$ cat config.mk
export PLATFORM = ihp-sg13g2
export DESIGN_NAME = riscv_mtimer
export DESIGN_NICKNAME = d
export VERILOG_FILES = /design/src/rtl/riscv_mtimer_pkg.sv /design/src/rtl/riscv_mtimer_prescaler.sv /design/src/rtl/riscv_mtimer.sv
export SDC_FILE = /design/constraint.sdc
export NUM_CORES = 1
export LEC_CHECK = 0
export BUFFER_PORTS_ARGS = -buffer_cell sg13g2_buf_4
export CAP_MARGIN = 20
export CELL_PAD_IN_SITES_DETAIL_PLACEMENT = 0
export CELL_PAD_IN_SITES_GLOBAL_PLACEMENT = 1
export CORE_MARGIN = 30
export CORE_UTILIZATION = 50
export DETAILED_ROUTE_END_ITERATION = 12
export GPL_TIMING_DRIVEN = 0
export PLACE_DENSITY_LB_ADDON = 0.12
export SLEW_MARGIN = 20
export SYNTH_ARGS = -nofsm -noshare
export SYNTH_HDL_FRONTEND = slang
export SYNTH_HIERARCHICAL = 1
export SYNTH_SLANG_ARGS = --single-unit
$ cat constraint.sdc
create_clock -name clk -period 5.15 [get_ports clk]
set_clock_uncertainty 0.1 [all_clocks]
set_input_delay 0 -clock clk [delete_from_list [all_inputs] [get_ports clk]]
set_output_delay 0 -clock clk [all_outputs]
set_load 0.01 [all_outputs]
$ cat src/rtl/riscv_mtimer_pkg.sv
// Shared machine-timer definitions: register offsets, dmem_op encodings, byte-lane helpers.
// Latency: none (pure definitions). Backpressure: not applicable.
package riscv_mtimer_pkg;

    localparam logic [1:0] MTIME_LO    = 2'd0;
    localparam logic [1:0] MTIME_HI    = 2'd1;
    localparam logic [1:0] MTIMECMP_LO = 2'd2;
    localparam logic [1:0] MTIMECMP_HI = 2'd3;

    // dmem_op[1:0] sizes; 2'd1 also decodes as a byte access.
    localparam logic [1:0] OP_BYTE  = 2'd0;
    localparam logic [1:0] OP_HALF  = 2'd2;
    localparam logic [1:0] OP_WORD  = 2'd3;
    localparam int         OP_STORE = 2;

    function automatic logic [3:0] lane_mask(input logic [1:0] size, input logic [1:0] a);
        case (size)
            OP_HALF: return a[1] ? 4'b1100 : 4'b0011;
            OP_WORD: return 4'b1111;
            default: return 4'b0001 << a;
        endcase
    endfunction

    // Byte offset of the access after masking addr[1:0] to the access alignment.
    function automatic logic [1:0] lane_off(input logic [1:0] size, input logic [1:0] a);
        case (size)
            OP_HALF: return {a[1], 1'b0};
            OP_WORD: return 2'd0;
            default: return a;
        endcase
    endfunction

    function automatic logic [31:0] size_mask(input logic [1:0] size);
        case (size)
            OP_HALF: return 32'h0000_ffff;
            OP_WORD: return 32'hffff_ffff;
            default: return 32'h0000_00ff;
        endcase
    endfunction

    function automatic logic [31:0] lane_merge(input logic [31:0] old_w, input logic [31:0] new_w,
                                               input logic [3:0] mask);
        logic [31:0] r;
        for (int i = 0; i < 4; i++) begin
            r[8*i +: 8] = mask[i] ? new_w[8*i +: 8] : old_w[8*i +: 8];
        end
        return r;
    endfunction

endpackage

$ cat src/rtl/riscv_mtimer_prescaler.sv
// mtime tick divider: one tick every PRESCALE enabled cycles, combinational tick output.
// Latency: tick is combinational from count_en. Backpressure: none; count_en low freezes the count.
module riscv_mtimer_prescaler #(
    parameter int PRESCALE = 1
) (
    input  logic clk,
    input  logic rst,
    input  logic count_en,
    output logic tick
);
    localparam logic [15:0] LAST = 16'(PRESCALE - 1);

    logic [15:0] pcount;

    assign tick = count_en & (pcount == LAST);

    always_ff @(posedge clk) begin
        if (rst) begin
            pcount <= '0;
        end else if (tick) begin
            pcount <= '0;
        end else if (count_en) begin
            pcount <= pcount + 16'd1;
        end
    end

endmodule

$ cat src/rtl/riscv_mtimer.sv
// RISC-V machine timer (mtime/mtimecmp) on the data bus; loads return 1 cycle later, stores take 1 cycle.
// Backpressure: none, a request every cycle is accepted. MTIMER_SNAPSHOT_EN adds a tear-free hi snapshot.
module riscv_mtimer
    import riscv_mtimer_pkg::*;
#(
    parameter logic [31:0] BASE     = 32'h0000c000,
    parameter int          PRESCALE = 1
) (
    input  logic        clk,
    input  logic        rst,
    input  logic        valid,
    input  logic [2:0]  dmem_op,
    input  logic [31:0] addr,
    input  logic [31:0] wdata,
    output logic        sel,
    output logic [31:0] rdata,
    output logic        rvalid,
    input  logic        count_en,
    output logic        timer_irq
);
    logic [63:0] mtime, mtimecmp, mtime_nxt, mtimecmp_nxt;
    logic        tick, store, load;
    logic [1:0]  reg_idx, off;
    logic [3:0]  mask;
    logic [31:0] wsh, rword, hi_rd;

    assign sel     = valid & (addr[31:4] == BASE[31:4]);
    assign store   = sel & dmem_op[OP_STORE];
    assign load    = sel & ~dmem_op[OP_STORE];
    assign reg_idx = addr[3:2];
    assign off     = lane_off(dmem_op[1:0], addr[1:0]);
    assign mask    = lane_mask(dmem_op[1:0], addr[1:0]);
    assign wsh     = wdata << {off, 3'b000};

    riscv_mtimer_prescaler #(.PRESCALE(PRESCALE)) u_prescaler (
        .clk      (clk),
        .rst      (rst),
        .count_en (count_en),
        .tick     (tick)
    );

    // A store to either mtime half swallows a coincident tick entirely, so no carry leaks across halves.
    always_comb begin
        mtime_nxt    = mtime;
        mtimecmp_nxt = mtimecmp;
        if (store && reg_idx == MTIME_LO) begin
            mtime_nxt[31:0] = lane_merge(mtime[31:0], wsh, mask);
        end else if (store && reg_idx == MTIME_HI) begin
            mtime_nxt[63:32] = lane_merge(mtime[63:32], wsh, mask);
        end else if (tick) begin
            mtime_nxt = mtime + 64'd1;
        end
        if (store && reg_idx == MTIMECMP_LO) begin
            mtimecmp_nxt[31:0] = lane_merge(mtimecmp[31:0], wsh, mask);
        end
        if (store && reg_idx == MTIMECMP_HI) begin
            mtimecmp_nxt[63:32] = lane_merge(mtimecmp[63:32], wsh, mask);
        end
    end

`ifdef MTIMER_SNAPSHOT_EN
    logic [31:0] snap;

    always_ff @(posedge clk) begin
        if (rst) begin
            snap <= '0;
        end else if (load && reg_idx == MTIME_LO) begin
            snap <= mtime[63:32];
        end
    end

    assign hi_rd = snap;
`else
    assign hi_rd = mtime[63:32];
`endif

    always_comb begin
        case (reg_idx)
            MTIME_LO:    rword = mtime[31:0];
            MTIME_HI:    rword = hi_rd;
            MTIMECMP_LO: rword = mtimecmp[31:0];
            default:     rword = mtimecmp[63:32];
        endcase
    end

    always_ff @(posedge clk) begin
        if (rst) begin
            mtime     <= '0;
            mtimecmp  <= '1;
            rdata     <= '0;
            rvalid    <= 1'b0;
            timer_irq <= 1'b0;
        end else begin
            mtime     <= mtime_nxt;
            mtimecmp  <= mtimecmp_nxt;
            timer_irq <= (mtime >= mtimecmp);
            rvalid    <= load;
            if (load) begin
                rdata <= (rword >> {off, 3'b000}) & size_mask(dmem_op[1:0]);
            end
        end
    end

endmodule

==> flow_summary_export.csv, run 1 <==
group,metric,value,unit
timing,layout_min_cycle_time,2.59,ns
timing,fmax,0.386,GHz
timing,post-route-period-util,0.503,
run,drv_cap,0,
timing,rsz0062_at_grt,"false",
worst_setup_path,worstPathRequired,5.29,ns
synth,synthDistinctLibCells,38,
floorplanning,start_util,0.504,
drt,wire_per_inst,36.4,µm
timing,hold_viol_final,0,
power,p_per_area,123,mW/mm²
finish,stdcell_area,0.0288,mm²
timing,slew_headroom,0.697,
worst_setup_path,slowest_delay,0.35,ns
global_routing,grt_max_degree,17,
worst_setup_path,worst_ep_arrival_time,2.73,ns
floorplanning,io_pins,106,
global_routing,grt.overflow.total,0,
finish,area_growth,22.4,%
worst_setup_path,rr_startpoint,"mtime[33]",
finish,multi_input_area,0.0129,mm²
drt,wl,76.1,mm
drt,via_per_inst,6.87,
finish,nets,2152,
synth,seq_area_frac_synth,0.371,
cts,cts_sinks,178,
worst_setup_path,cp-start-kind,"input pin",
floorplanning,die_width,277,µm
floorplanning,die_y,277,µm
finish,final_cell_mix,"buf_1, dfrbpq_1, tiehi, nand2_1, a21oi_1",
cts,cts_tree,"done",
cts,cts_setup_buffers,0,
floorplanning,tap_cells,0,
global_routing,antenna_found_initial,0,
timing,slew_viol_final,0,
worst_setup_path,reg2reg_to,"mtime[60]",
finish,n_antenna_cell,0,
worst_setup_path,worst-r2r-setup-slack,2.57,ns
worst_setup_path,path_max_fanout,8,
synth,ys_warn_count,4,
outcome,outcome,"complete, but fails checks",
timing,max_slew.worst_pin.slew,0.760,ns
drt,ant_nets,0,
power,max-vdd-ir-drop,0.00335,V
outcome,violations,"fanout limit",
worst_setup_path,slowest_stage,"dlygate4sd3_1",
drt,drc,0,
worst_setup_path,critPathMostFrequentCell,"buf_1",
hold_path,hold_end,"mtimecmp[47]",
timing,timing.setup.tns,0,ns
finish,seqCellArea,0.00872,mm²
global_routing,track_usage,0.129,
cts,cts_buffers,49,
cts,ctsHtreeMaxLevel,5,
synth,avgSynthCellArea,14.3,µm²
global_routing,grt_pass1_wl,109,mm
hold_path,holdPathStages,5,
worst_setup_path,path_cells,"dlygate4sd3_1, buf_4, nor2b_1, nand4_1, nor2_1, buf_8, buf_1, buf_1, buf_1, buf_1, buf_1, a21oi_1, a221oi_1",
power,p_leak,1.27,µW
global_routing,grt_pass1_vias,13400,
timing,setup-violations-final,0,
finish,fillerInstances,2548,
worst_setup_path,crit_type,"in2reg",
synth,synth_seq_cells,178,
power,total_power,3540,µW
synth,ys.flop_type,"dfrbpq_1",
cts,ctsRootBufferMaster,"buf_8",
place,pre_cts_ws,2.35,ns
hold_path,hp-start,"wdata[15]",
timing,holdWs,0.0383,ns
place,hpwl,61.5,mm
hold_path,hold_path.class,"in2reg",
timing,drv_fanout,1,
drt,first_pass_iters,5,
floorplanning,num_rows,57,
finish,layout-drive-gt1-share,0.0946,
place,gp_congestion,0.578,
timing,fin_ws,2.56,ns
cts,clk_pin_slew_worst_paths,0.03,ns
place,placed_area,0.0268,mm²
synth,synthCells,1642,
finish,final_common_cell,"buf_1",
cts,clk_path_buf_depth,3,
cts,clk-insertion-delay-late,0.38,ns
drt,vias,14400,
worst_setup_path,endpoint_kind,"flop",
cts,cts_resized,0,
synth,netlist_area,0.0235,mm²
place,io_buffers,95,
floorplanning,fp.coreArea,0.0466,mm²
floorplanning,dieArea,0.0766,mm²
drt,drt-initial-drc-count,1393,
worst_setup_path,ff2ff_path_depth,10,
==> sequential cells by signal, summed over array words and instances, names as in the netlist <==
| name | count |
|---|---|
| mtimecmp | 64 |
| timer_irq | 1 |
| mtime | 64 |
| rvalid | 1 |
| rdata | 32 |
| u_prescaler/pcount | 16 |
==> synth_stat cells (all sizes together), types with 31 or more instances <==
master | count | area share
or2 | 32 | 0.013
mux4 | 32 | 0.052
nor3 | 62 | 0.026
a21oi | 147 | 0.057
o21ai | 137 | 0.053
mux2 | 32 | 0.025
dfrbpq | 178 | 0.37
a22oi | 41 | 0.019
nand2 | 156 | 0.048
and2 | 31 | 0.012
nand3 | 101 | 0.039
nand2b | 71 | 0.027
inv | 58 | 0.013
xnor2 | 45 | 0.028
nor2b | 42 | 0.016
buf | 173 | 0.064
a221oi | 41 | 0.025
nor2 | 140 | 0.045
==> cell type report <==
| type | count | share of cell area |
|---|---|---|
| Timing Repair Buffer | 212 | 0.0838 |
| Clock inverter | 14 | 0.00265 |
| Clock buffer | 49 | 0.0523 |
| Tie cell | 178 | 0.0449 |
| Sequential cell | 178 | 0.303 |
| Multi-Input combinational cell | 1231 | 0.450 |
| Buffer | 173 | 0.0524 |
| Inverter | 58 | 0.0110 |
==> critical path, delay by kind of cell <==
family,cells,cell delay [ns]
buffers and inverters,8,1.83
and+or+nand+nor,3,0.52
AOI/OAI and AO/OA,2,0.36
==> repair_timing <==
item | 4_1_cts | 5_1_grt
setup endpoints to repair | 0 | 0
hold buffers | 20 | 0
hold endpoints to repair | 67 | 0
==> per-layer routing <==
| metal | track usage | vias up | wire length [µm] |
|---|---|---|---|
| Metal1 | - | 6648 | - |
| Metal2 | 0.292 | 6646 | 31600 |
| Metal3 | 0.211 | 991 | 34500 |
| Metal4 | 0.0189 | 102 | 8720 |
| Metal5 | 0.00412 | - | 1260 |
==> kinds of logic after synthesis <==
family,Yosys count,share of synthesized area
and+or+nand+nor,730,0.277
AOI/OAI and AO/OA,385,0.165
buffers and inverters,231,0.0776
DFF,178,0.371
muxes,64,0.0766
xor gates and xnor gates,52,0.0321
other,2,0.000618
==> power breakdown <==
group / internal, µW / total, µW / switching (µW)
combinational: 109 / 305 / 195
sequential: 1800 / 1800 / 1.45
clock: 931 / 1440 / 503
total: 2840 / 3540 / 700
==> how the worst max path moves through the flow <==
stage / to / startpoint
finish: mtime[44] / dmem_op[2]
global route: mtime[60] / mtime[33]
CTS: timer_irq / mtime[56]
detailed placement: mtime[44] / addr[17]
global placement: mtimecmp[62] / addr[2]
floorplan: mtime[60] / mtime[1]
==> through the flow <==
stage / instances / util
after floorplan: 1818 / -
after global placement: 1913 / 0.561
after detailed placement: 2010 / 0.576
after CTS: 2093 / 0.616
after global routing: 2093 / 0.616
final: 2093 / 0.616
(Power assumes the default switching activity.)
==> run 2, diff against run 1 <==
- CORE_UTILIZATION: 50 -> 44
- clock period: 5.15 -> 2.1 ns (I/O delays scaled with it)
==> flow_summary_export.csv, run 2 (synthesis results as in run 1) <==
group,metric,value,unit
finish,final_common_cell,"buf_1",
drt,wire_per_inst,36.7,µm
timing,fin_ws,0.0463,ns
worst_setup_path,rr_startpoint,"mtime[39]",
worst_setup_path,cp-start-kind,"flop",
place,io_buffers,95,
worst_setup_path,reg2reg_to,"mtime[60]",
hold_path,hold_end,"mtimecmp[59]",
power,max-vdd-ir-drop,0.00799,V
timing,post-route-period-util,0.978,
cts,cts_tree,"done",
finish,stdcell_area,0.0291,mm²
place,dp.cells,2010,
global_routing,grt_max_degree,17,
timing,slew_headroom,0.678,
cts,clk_path_buf_depth,3,
timing,max_slew.worst_pin.slew,0.808,ns
drt,vias,14000,
worst_setup_path,slowest_stage,"and4_2",
drt,wl,77.6,mm
timing,setup-violations-final,0,
run,drv_cap,0,
cts,clk_pin_slew_worst_paths,0.04,ns
floorplanning,tap_cells,0,
global_routing,grt_pass1_vias,13400,
finish,nets,2171,
timing,slew_viol_final,0,
worst_setup_path,worst-r2r-setup-slack,0.05,ns
finish,area_growth,23.7,%
global_routing,track_usage,0.118,
drt,routed-wl-metal4,6.97,mm
finish,multi_input_area,0.0130,mm²
outcome,violations,"fanout limit",
finish,seqCellArea,0.00872,mm²
finish,final_cell_mix,"buf_1, dfrbpq_1, tiehi, nand2_1, a21oi_1",
timing,fmax,0.487,GHz
place,hpwl,62.8,mm
finish,largestRegisters,"mtime: 64 flops, mtimecmp: 64 flops, rdata: 32 flops",
timing,hold_viol_final,0,
cts,cts_buffers,49,
cts,ctsHtreeMaxLevel,5,
global_routing,grt.overflow.total,0,
power,p_per_area,299,mW/mm²
worst_setup_path,endpoint_kind,"flop",
global_routing,antenna_found_initial,0,
floorplanning,start_util,0.442,
hold_path,holdPathStages,5,
hold_path,hp-start,"wdata[27]",
floorplanning,io_pins,106,
floorplanning,dieArea,0.0847,mm²
drt,metal2_length,33.9,mm
global_routing,grt_pass1_wl,110,mm
timing,layout_min_cycle_time,2.05,ns
worst_setup_path,worst_ep_arrival_time,2.19,ns
finish,final_cells,2112,
drt,ant_nets,0,
hold_path,hold_path.class,"in2reg",
floorplanning,die_width,291,µm
worst_setup_path,crit_type,"reg2reg",
place,pre_cts_ws,-0.733,ns
place,gp_congestion,0.590,
timing,timing.setup.tns,0,ns
cts,ctsRootBufferMaster,"buf_8",
timing,drv_fanout,1,
worst_setup_path,path_max_fanout,8,
cts,clk-insertion-delay-late,0.38,ns
worst_setup_path,worstPathRequired,2.24,ns
timing,rsz0062_at_grt,"false",
worst_setup_path,critPathMostFrequentCell,"buf_2",
timing,holdWs,0.0263,ns
worst_setup_path,path_buf_inv,4,
worst_setup_path,critical-path-top-delay-family,"simple AND/OR/NAND/NOR gates",
floorplanning,fp.coreArea,0.0531,mm²
worst_setup_path,path_depth,12,
drt,drc,0,
outcome,outcome,"complete, but fails checks",
worst_setup_path,path_cells,"buf_1, buf_2, and3_1, and4_2, nand4_1, buf_2, nor4_2, buf_2, and3_2, a21oi_2, nand2b_1, a221oi_1",
power,p_leak,1.66,µW
cts,cts_sinks,178,
finish,layout-drive-gt1-share,0.110,
worst_setup_path,ff2ff_path_depth,12,
drt,via_per_inst,6.61,
drt,metal3_length,36.1,mm
drt,drt-initial-drc-count,1099,
floorplanning,die_y,291,µm
place,placed_area,0.0268,mm²
floorplanning,num_rows,61,
drt,first_pass_iters,5,
worst_setup_path,slowest_delay,0.23,ns
finish,fillerInstances,3023,
finish,n_antenna_cell,0,
-- run 2: cell types whose count changed in the layout (fill, tap and decap cells not counted) --
cell,delta
buf_2,+19
buf_1,-9
buf_4,+7
nor4_1,-3
nor4_2,+3
buf_8,+2
nor3_1,-2
nor3_2,+2
and2_1,-1
and2_2,+1
nor2_1,-1
nor2_2,+1
-- run 2: layer usage --
layer,GRT usage,share of wire
Metal2,0.264,0.44
Metal3,0.198,0.47
Metal4,0.0179,0.090
Metal5,0.00174,0.0073
-- run 2: worst reg2reg max path, stage delays in order (launching register included) --
cell      delay, ns
dfrbpq_1       0.17
buf_1          0.11
buf_2          0.17
and3_1         0.21
and4_2         0.23
nand4_1        0.11
buf_2          0.13
nor4_2         0.09
buf_2          0.14
and3_2         0.18
a21oi_2        0.06
nand2b_1       0.08
a221oi_1       0.13
-- run 2: final cells by class --
cell class                 count  area share
inverter                      58      0.0109
clock inverter                14     0.00262
timing repair buffer         237      0.0930
sequential                   178       0.300
tie                          178      0.0444
buffer                       167      0.0505
multi-input combinational   1231       0.447
clock buffer                  49      0.0518
-- run 2: stage by stage --
stage | utilization | power (µW)
after global routing | 0.547 | 8890
final | 0.547 | 8680
after global placement | 0.492 | 5130
after detailed placement | 0.505 | 5170
after floorplan | - | 4840
after CTS | 0.545 | 8670
-- run 2: repair_timing --
action,in CTS,in global routing
endpoints found under the hold margin,67,0
hold buffers,20,0
gates resized for setup,14,14
gates cloned,0,0
endpoints found under the setup margin,88,55
pin swaps,8,9
setup buffers,12,13
-- run 2: worst max path at each step --
stage                          start            to
after global routing      dmem_op[1]     mtime[58]
after detailed placement     addr[2]     mtime[44]
after CTS                  mtime[39]     mtime[53]
after global placement      addr[28]  mtimecmp[19]
after floorplan             mtime[1]     mtime[60]
final                      mtime[39]     mtime[60]
-- run 2: power breakdown --
part	internal, µW	switching [µW]
combinational	271	482
sequential	4420	3.47
clock	2280	1220
total	6970	1710
